===== src/rtl/change_dispenser.sv =====
// Coin-change dispenser: works out a payout (change or full refund) and hands it out
// one coin at a time through a req/ack hopper handshake, largest coin first.
module change_dispenser #(
    parameter int unsigned TIMEOUT = 15
) (
    input  logic       clk,
    input  logic       rst_n,
    input  logic       start,
    input  logic       mode,
    input  logic [3:0] credit,
    input  logic [3:0] coffee_price,
    input  logic       coin_ack,
    input  logic       clear,
    output logic       coin_req,
    output logic [1:0] coin_denom,
    output logic [3:0] paid,
    output logic       busy,
    output logic       done,
    output logic       error,
    output logic       jam
);

    localparam int unsigned VAL_W = 4;
    localparam int unsigned CNT_W = 8;

    typedef enum logic [2:0] {
        IDLE,
        ISSUE,
        GAP,
        DONE,
        FAULT
    } state_t;

    state_t             state;
    logic [VAL_W-1:0]   remaining;
    logic [CNT_W-1:0]   tcount;
    logic [VAL_W-1:0]   payout_c;
    logic [VAL_W-1:0]   coin_value_c;
    logic [CNT_W-1:0]   tcount_next_c;
    logic               short_credit_c;

    // Greedy pick: 5, then 2, then 1.
    function automatic logic [1:0] pick_denom(input logic [VAL_W-1:0] v);
        if (v >= VAL_W'(5))      return 2'd2;
        else if (v >= VAL_W'(2)) return 2'd1;
        else                     return 2'd0;
    endfunction

    function automatic logic [VAL_W-1:0] denom_value(input logic [1:0] d);
        case (d)
            2'd2:    return VAL_W'(5);
            2'd1:    return VAL_W'(2);
            default: return VAL_W'(1);
        endcase
    endfunction

    assign short_credit_c = !mode && (credit < coffee_price);
    assign payout_c       = mode ? credit : VAL_W'(credit - coffee_price);
    assign coin_value_c   = denom_value(coin_denom);
    assign tcount_next_c  = CNT_W'(tcount + CNT_W'(1));

    always_ff @(posedge clk or negedge rst_n) begin
        if (!rst_n) begin
            state      <= IDLE;
            remaining  <= '0;
            tcount     <= '0;
            coin_req   <= 1'b0;
            coin_denom <= 2'd0;
            paid       <= '0;
            busy       <= 1'b0;
            done       <= 1'b0;
            error      <= 1'b0;
            jam        <= 1'b0;
        end else begin
            done  <= 1'b0;
            error <= 1'b0;
            case (state)
                IDLE: begin
                    if (start) begin
                        if (short_credit_c) begin
                            error <= 1'b1;
                        end else begin
                            remaining <= payout_c;
                            paid      <= '0;
                            busy      <= 1'b1;
                            if (payout_c == '0) begin
                                state <= DONE;
                                done  <= 1'b1;
                            end else begin
                                state      <= ISSUE;
                                coin_req   <= 1'b1;
                                coin_denom <= pick_denom(payout_c);
                                tcount     <= '0;
                            end
                        end
                    end
                end
                // An ack on the timeout edge still wins over the jam.
                ISSUE: begin
                    if (coin_ack) begin
                        remaining <= VAL_W'(remaining - coin_value_c);
                        paid      <= VAL_W'(paid + coin_value_c);
                        coin_req  <= 1'b0;
                        if (remaining == coin_value_c) begin
                            state <= DONE;
                            done  <= 1'b1;
                        end else begin
                            state <= GAP;
                        end
                    end else begin
                        tcount <= tcount_next_c;
                        if (tcount_next_c == CNT_W'(TIMEOUT)) begin
                            state    <= FAULT;
                            coin_req <= 1'b0;
                            jam      <= 1'b1;
                        end
                    end
                end
                GAP: begin
                    state      <= ISSUE;
                    coin_req   <= 1'b1;
                    coin_denom <= pick_denom(remaining);
                    tcount     <= '0;
                end
                DONE: begin
                    state <= IDLE;
                    busy  <= 1'b0;
                end
                FAULT: begin
                    if (clear) begin
                        state <= IDLE;
                        jam   <= 1'b0;
                        busy  <= 1'b0;
                    end
                end
                default: begin
                    state    <= IDLE;
                    coin_req <= 1'b0;
                    busy     <= 1'b0;
                    jam      <= 1'b0;
                end
            endcase
        end
    end

endmodule

===== config.mk =====
export PLATFORM = asap7
export DESIGN_NAME = change_dispenser
export DESIGN_NICKNAME = d
export VERILOG_FILES = /design/src/rtl/change_dispenser.sv
export SDC_FILE = /design/constraint.sdc
export NUM_CORES = 1
export LEC_CHECK = 0
export BUFFER_PORTS_ARGS = -buffer_cell BUFx2_ASAP7_75t_R
export CORE_ASPECT_RATIO = 0.7
export CORE_UTILIZATION = 59
export CORNER = TC
export CTS_CLUSTER_DIAMETER = 50
export DETAILED_ROUTE_END_ITERATION = 10
export PLACE_DENSITY = 0.81
export SYNTH_ARGS = -nofsm -noshare
export SYNTH_HDL_FRONTEND = slang
export SYNTH_SLANG_ARGS = --single-unit

===== constraint.sdc =====
# times in ps, capacitances in fF
create_clock -name clk -period 500 [get_ports clk]
set_input_delay 150 -clock clk [delete_from_list [all_inputs] [get_ports clk]]
set_output_delay 150 -clock clk [all_outputs]
set_load 0.5 [all_outputs]

[Word-level counts from Yosys, hierarchy flattened]
Cells that the tools add are included.
Operators by class
  $add $sub $neg: 4
  order comparisons: 5
  eq/ne operators: 16
  muxes and demuxes: 53
  bitwise operators: 3
  reductions and logical operators: 17
Operator list (count)
  $mux W8: 4
  $mux W4: 7
  $pmux W8 S3: 1
  $mux W1: 21
  $reduce_and A4 Y1: 5
  $pmux W4 S2: 2
  $mux W3: 5
  $ne A2 B2 Y1 const B: 7
  $mux W2: 6
  $pmux W3 S4: 1
  $reduce_and A5 Y1: 2
  $add A8 B1 Y8 const B: 1
  $eq A8 B4 Y1 const B: 1
  $ge A4 B2 Y1 const B: 2
  $ge A4 B3 Y1 const B: 2
  $sub A4 B4 Y4: 2
  $eq A3 B2 Y1 const B: 2
  $pmux W1 S3: 2
  $pmux W3 S2: 1
  $add A4 B4 Y4: 1
  $eq A4 B4 Y1: 1
  $logic_not A4 Y1: 1
  $lt A4 B4 Y1: 1
  $pmux W1 S4: 1
  other kinds (15): 19
Word-level totals
  register bits after elaboration: 26
  input port bits: 14
  output and inout port bits: 11
  logic and storage cells: 108

[Longest topological paths before layout]
Gate-level depths: netlist (run 1).
  depth after elaboration: 9
  gate-level depth with buffers: 9
  mapped depth without buffers: 9

[Least setup slack after synthesis (run 1)]
Ideal clock, no wire load.
  path kind: input-to-reg
  start point: in credit[0]
  end point: reg tcount[1]
  setup time: 21.3 ps
  arrival time: 413.6 ps
  required time: 478.7 ps
  slack: 65.1 ps
  stages on the path: 8
  path buffers: 0
  cell sequence: INVx2 -> NAND2x1 -> FAx1 -> AND4x1 -> OR3x1 -> AND5x2 -> OR3x1 -> AO221x1
Between the ends
  longest elaborated chain between the ends: 5
  elaborated cells between the ends (all ways): 8
  those cells by class: 1 x add/sub; 1 x order compare; 2 x eq/ne; 1 x mux; 3 x reduce/logical
Ends and longest elaborated chain
  start: declaration: line 10  | input logic [3:0] credit,
  $sub A4 B4 Y4: line 58  | assign payout_c = mode ? credit : VAL_W'(credit - coffee_price);
  $mux W4: line 58
  $logic_not A4 Y1: line 86  | if (payout_c == '0) begin
  $ne A2 B2 Y1 (no source line)
  $reduce_and A5 Y1 (no source line) (*)
  end signal: assignment: line 111  | tcount <= tcount_next_c;
  end: declaration: line 36  | logic [CNT_W-1:0] tcount;
Mark *: on every way between the ends. The rest lies on a longest branch, timed or not.
A chain may end at the register's enable or synchronous reset.

[Worst setup path in the final report (run 1)]
  start point: in credit[0]
  end point: reg tcount[2]
The elaborated chain is that of the path after synthesis.

==> metrics list, run 1 <==
- Pwr per Cell Area: 10,830 nW/um^2
- Power share of the combinational group: 0.640
- Unrepaired setup endpoints after global routing: no
* Iteration-0 DRC count of the detailed router: 81
- The share of synthesized area in the top cell type comes to 0.3159.
- Classification of the worst-slack hold path: reg -> reg
- Across all hold checks on the routed design, the worst slack comes to 58.36 ps.
- The clock period could shrink to 426.1 ps.
- The number of global-route vias before repair came to around 2,100.
- The number of gates resized after CTS was 0.
- Relative to the synthesized area, the layout overhead comes to 11.92%.
* Global-route wire length before repair: 951 um
- Row count: 22
- Top layer in use: M5
* Maximum root-to-sink buffer count: 2
- Post-detailed-routing wire length: 583 um
- Via density per instance: 6.968
* Net count, final: 315
- Max-cap violations in this run came to 0.
- Of the total synthesized cell area, the portion taken by full adders, half adders and majority gates is 0.01075.
* Primary FF master, synth: DFFASRHQNx1
* Effective utilization at floorplan: 0.6079
- Simple-gate share of the synthesized area: 0.2729
* Number of clock buffers inserted by TritonCTS: 3
- CP max stage cell: FAx1
- CTS tree: done
* Full die area: just under 90 um^2
* Routed wire length on M3: around 260 um
- The floorplan step defined a core boundary enclosing 51.32 um^2.
* CTS Sinks: 26
* Clock Root Buffer: BUFx2
- Type of destination of the critical path: register
* Synthesized cell area: 31.20 um^2
* Startpoint-to-endpoint class of the critical path: in -> reg
- Synthesized-area fraction occupied by ao, oa, aoi and oai cells: 0.2855
* Number of detailed-routing iterations run before antenna repair: 4
- Together, buffers and inverters on the worst path number 2.
- Leakage Power: roughly 23 nW
- Die Y-Extent: just over 8 um
* Total Negative Setup Slacks: 0 ps
- 25 I/O pins were placed.
- Worst-margin pin slew: 113.1 ps
* Post-synth top area cell: DFFASRHQNx1
- Headroom to the max-slew limit: 0.6467
* Antenna diodes: 0
- Number of flip-flops and latches in the synthesized netlist: 26
* Wire length the detailed router placed on M2: 233 um
* Routed wire per std cell: 1.700 um
- Share of final-layout standard cells stronger than drive strength 1: 0.2742
* Final hold violation count: 0
* Cell area reported after detailed placement: 34.63 um^2
- Power share of the sequential group: 0.290
- At the worst endpoint, the arrival time is between 400 and 500 ps.
- Switching power total: 0.1746 mW
- Routability-driven placement finished with a final weighted congestion of about 0.55.
- For this run, the number of Yosys warnings is 1.
- On the critical path the largest part of the delay comes from simple AND/OR/NAND/NOR gates.
* Required time at the endpoint of the critical path: 535 ps
- In the synthesized netlist the async set-or-reset flop fraction comes to 1.000.
* Width of the die: 10.69 um
- Share of the cycle needed by the critical path after routing: 0.8523
- Ranked by total cell area, the synthesized netlist is headed by DFFASRHQNx1, AO21x1, INVx1, OA21x2, AND3x1.
* Largest family of logic cells by synthesized area: compound AO/OA/AOI/OAI gates
* Avg Cell Area, Syn: around 0.12 um^2
* Kind of start point of the critical path: input port
* Library cell appearing most often on the critical path: OR3x1
- Peak per-stage delay on the critical path: 68 ps
* Sequential fraction of the synthesis area: 0.3159
- Max-slew violation total from the final report: 0
* DP Worst Slack: 18.80 ps
- Walking the worst path, the cells encountered are BUFx2 -> INVx2 -> NAND2x1 -> FAx1 -> AND4x1 -> OR3x1 -> AND5x2 -> OR3x1 -> AO221x1.
- CTS built an H-tree with a depth of 1.
- Overall track demand over capacity in global routing: 0.08511
- Int Power: 0.2035 mW
* Input/output buffers: 24
* Highest ir drop seen on vdd: roughly 4.3 mV
- Post-CTS Setup Bufs: 0
* Critical-path maximum fanout: 10
* Synthesized netlist cell count: roughly 250
- The share of total power dissipated in the clock network is 0.070.
- The HPWL after detailed placement is 462.8 um.
- Commonest cells after routing, fill and taps aside: INVx1, BUFx2, AO21x1, DFFASRHQNx1, TIEHIx1
- The clock arrives with 6.655 ps of skew.
- After layout, the worst setup slack is around 74 ps.
* DRC violations left: 0
- Clock Latency Late Sink: around 53 ps
- After clock tree synthesis, the flow added hold-fix buffers numbering 0.
- Commonest non-fill, non-tap cell in the layout: INVx1
- The routed design uses 75 um of M4 wire.
- Switching Share: 0.4618
- Setup violations remaining at the end of the flow were counted as 0.
- After clock tree synthesis, the clock-pin slew on the worst setup and hold paths is approximately 44 ps.
* Number of nets still failing antenna checks after routing: 0
- Final core utilization: 0.6804
- Total via count in the routed design: 2,390
- Count of different cell masters after synthesis: 44
* Total grt overflow: 0
* Outcome: finished, final reports clean
* Fmax: 2347 MHz
- XOR/XNOR Fraction of Synth Area: 0.02056
- Post-route standard cell area excluding fillers: around 35 um^2
* Pin count of the biggest net entering global routing: 27
per-layer routing:
layer / up-vias / GRT usage
M6: 0 / 0
M2: 1271 / 0.2254
M1: 950 / -
M7: - / 0
M5: 0 / 0.02004
M4: 15 / 0.02585
M3: 154 / 0.1474
logic make-up (layout without fill, tap and decap cells):
| family | count (synthesis) | in the layout |
|---|---|---|
| DFF | 26 | 26 |
| AOI/OAI and AO/OA | 76 | 76 |
| adders and majority gates | 2 | 2 |
| buffers and inverters | 56 | 76 |
| other | 1 | 26 |
| xor gates and xnor gates | 4 | 4 |
| and+or+nand+nor | 89 | 89 |
cells in the mapped netlist (all sizes together) (3+ instances only):
cell type,count
AND3,18
OR3,11
XNOR2,3
AND2,13
AO221,4
AOI22,3
AND4,9
OA21,16
OAI21,4
OR4,6
BUF,9
INV,47
AOI21,7
NAND2,13
DFFASRHQN,26
AO21,26
NOR2,11
power by group through the flow:
stage          clock network (mW)  registers [mW]  logic [mW]
4_1_cts                    0.0265           0.109       0.242
5_1_grt                    0.0283           0.112       0.254
3_5_place_dp                    0           0.111       0.241
3_3_place_gp                    0           0.111       0.239
6_report                   0.0266           0.110       0.242
2_1_floorplan                   0          0.0981       0.224
sequential cells by signal, indices dropped and copies added, names as in the netlist:
signal	flops
paid	4
tcount	8
error	1
state	3
remaining	4
jam	1
done	1
coin_req	1
coin_denom	2
busy	1
final cells by class:
cell class                 count  area [um^2]
inverter                      47        2.114
sequential                    26        9.856
tap                           44        1.283
tie                           26        1.137
clock inverter                 1      0.07290
clock buffer                   3       0.2187
timing repair buffer          25        1.837
fill                         272        16.40
multi-input combinational    171        18.40
worst paths after layout:
path / startpoint / endpoint / slack (ps) / cells past startpoint
worst max register to register: state[1] / coin_req / 139 / 7
worst max-delay path: credit[0] / tcount[2] / 74 / 9
worst min-delay path: busy / busy / 58 / 1
min in group asynchronous: rst_n / paid[2] / 106 / 1
max in group asynchronous: rst_n / state[0] / 364 / 1
worst min register to register: busy / busy / 58 / 1
through the flow:
stage | power (mW) | instances
2_1_floorplan | 0.3222 | 279
3_3_place_gp | 0.3496 | 339
3_5_place_dp | 0.3526 | 339
4_1_cts | 0.3776 | 343
5_1_grt | 0.3936 | 343
6_report | 0.3781 | 343
(Power assumes the default switching activity.)
==> run 2: changes to the inputs <==
--- a/config.mk
+++ b/config.mk
@@ -6,12 +6,15 @@
 export NUM_CORES = 1
 export LEC_CHECK = 0
 export BUFFER_PORTS_ARGS = -buffer_cell BUFx2_ASAP7_75t_R
+export CELL_PAD_IN_SITES_DETAIL_PLACEMENT = 1
+export CELL_PAD_IN_SITES_GLOBAL_PLACEMENT = 2
 export CORE_ASPECT_RATIO = 0.7
-export CORE_UTILIZATION = 59
+export CORE_UTILIZATION = 39
 export CORNER = TC
 export CTS_CLUSTER_DIAMETER = 50
 export DETAILED_ROUTE_END_ITERATION = 10
-export PLACE_DENSITY = 0.81
+export PLACE_DENSITY_LB_ADDON = 0.1
+export SETUP_SLACK_MARGIN = 10.0
 export SYNTH_ARGS = -nofsm -noshare
 export SYNTH_HDL_FRONTEND = slang
 export SYNTH_SLANG_ARGS = --single-unit
==> constraint.sdc (replaced) <==
# times in ps, capacitances in fF
create_clock -name clk -period 450 [get_ports clk]
set_input_delay 135 -clock clk [delete_from_list [all_inputs] [get_ports clk]]
set_output_delay 135 -clock clk [all_outputs]
set_load 0.5 [all_outputs]
==> run 2 against run 1 <==
Critical path depth grew 1. Count of clock-buffer cells in the layout unchanged. Hold slack gained 0.43 ps. Design area increased by 2.8%. Clock skew fell by 2.8 ps.
==> metrics list, run 2 (synthesized netlist as in run 1, its figures left out) <==
- The flow ran to the end, and the final reports show no timing, DRC or antenna violations.
- Of the cells placed in the final design, the portion with a size suffix greater than 1 is 0.2908.
- After routing, the total negative slack on setup checks comes to 0 ps.
* Resize count post-CTS: 0
* Antenna diodes: 0
* Number of detailed-routing iterations run before antenna repair: 2
- In the final design database the tool counted between 300 and 400 nets.
- In this run, the number of DRC markers left after iteration 0 of detailed routing was 50.
* Effective utilization at floorplan: 0.4023
- Largest register by flop count: tcount
- The count of nets left with antenna violations once routing finished came out at 0.
- Measured along the x axis, the die boundary spans ~13 um.
* Required time at the endpoint of the critical path: 489 ps
- After detailed routing, the number of vias per cell comes to 6.850.
* Max-cap check violation count: 0
- Post-CTS Setup Bufs: 0
- Type of destination of the critical path: register
- Number of clock buffers inserted by TritonCTS: 3
* Kind of start point of the critical path: input port
* Input/output buffers: 24
- Commonest non-fill, non-tap cell in the layout: INVx1
* Leakage Power: 24.21 nW
- Pwr per Cell Area: 12,020 nW/um^2
- Layout area overhead: 15.09%
- Final core utilization: 0.4631
* Total Power: 0.4315 mW
- In this run the tightest slew margin relative to its limit is 0.6307.
- Overall track demand over capacity in global routing: 0.07000
* Data arrival, critical path: 421 ps
* Global-route wire length before repair: 1.103 mm
- Along the worst path, the maximum fanout reaches 8.
* Number of filler instances in the final layout: between 500 and 600
- In the final layout, the multi-input gates occupy 18.40 um^2.
* DRC violations left: 0
- Detailed routing inserted a total of 2,466 vias.
- The number of global-route vias before repair was 2,320.
- At the end of routability-driven placement, the weighted congestion stood at 0.4981.
- Counting tap cells, the placed design contains a total of 356 instances.
- Pin count of the biggest net entering global routing: 27
- The floorplan step defined a core boundary enclosing 77.55 um^2.
- Summed over all layers, the routed wires come to 661 um.
- The setup path with the least slack is of type in -> reg.
- Unrepaired setup endpoints after global routing: no
- Derived from the worst setup path, the maximum achievable clock frequency is 2616 MHz.
- After detailed routing, the average wire length per cell comes to 1.836 um.
* Worst Clk Skew: approximately 3.9 ps
- The min-delay analysis places its worst path in the category reg -> reg.
* Clock transition at path regs: 30 ps
- The cell sitting at the root of the clock tree is a BUFx4.
* Deepest level of the CTS H-tree: 1
- Post-route insts no fill: 360
* CTS Sinks: 26
- No sink is reached through more buffers than the 2 on the longest clock path.
- In the layout the commonest cells are INVx1, AO21x1, DFFASRHQNx1, TIEHIx1, BUFx2.
* CTS tree: done
- Die Y-Extent: roughly 9.5 um
* Largest registers: tcount x8, paid x4, remaining x4
- For this design, the CTS-stage hold fixing added 0 buffers.
- The worst path needs 382.3 ps of the cycle, external delays included.
- Smallest hold slack: 58.79 ps
- IR analysis of the VDD net gives a maximum drop of 3.567 mV.
- # IOs: 25
- Final Setup Violations: 0
- Worst-margin pin slew: 118.2 ps
- Of the available clock period, the critical path in the final layout requires 0.8495.
* Total grt overflow: 0
* Row count: 27
- Max-slew violation total from the final report: 0
* Register area: 9.856 um^2
- The register with the most flip-flops in the layout has 8 of them.
- The die covers approximately 120 um^2.
- The later pin in the worst-skew pair is clocked with a latency of 56 ps.
- The hold violation total from the final report is 0.
- Detailed placement ended at an HPWL of 516.3 um.
[run 2: changes by cell type in the layout (fill, tap and decap cells not counted), sizes merged]
cell / change
BUF: +7
[run 2: stage by stage]
step	setup slack [ps]	cell area [um^2]
CTS	67.50	35.91
global placement	12.69	35.53
detailed placement	5.584	35.53
finish	67.73	35.91
floorplan	30.11	32.29
global route	60.80	35.91
[run 2: layout make-up]
class,count,area share
timing repair buffer,32,0.06821
tie,26,0.03167
sequential,26,0.2745
clock inverter,1,0.002030
clock buffer,3,0.008526
inverter,47,0.05887
multi-input combinational,171,0.5124
tap,54,0.04385
[run 2: power by group]
part | internal, mW | total, mW | switching (mW)
Clock | 0.0132 | 0.0353 | 0.0221
Sequential | 0.0899 | 0.122 | 0.0317
Combinational | 0.131 | 0.275 | 0.143
Total | 0.234 | 0.431 | 0.197
[run 2: per-layer routing]
metal	wire length (um)	share of wire	up-vias	track usage
M1	-	-	964	-
M2	305	0.46	1399	0.1741
M3	309	0.47	87	0.1360
M4	33	0.050	16	0.01631
M5	13	0.020	0	0.01206
M6	0	0	0	0
M7	0	0	-	0
[run 2: final timing paths]
path,slack [ps],cells past startpoint,startpoint,endpoint
worst max register to register,116,6,state[1],tcount[2]
max in group asynchronous,330,1,rst_n,remaining[1]
worst min-delay path,59,1,busy,busy
worst min register to register,59,1,busy,busy
min in group asynchronous,93,1,rst_n,tcount[4]
worst max-delay path,68,10,credit[0],tcount[2]
[run 2: critical path, stage by stage]
cell and delay, ps:
BUFx2 16, INVx2 8, NAND2x1 15, FAx1 40
BUFx3 26, AND4x1 31, OR3x1 23, AND5x2 56
OR3x1 34, AO221x1 33
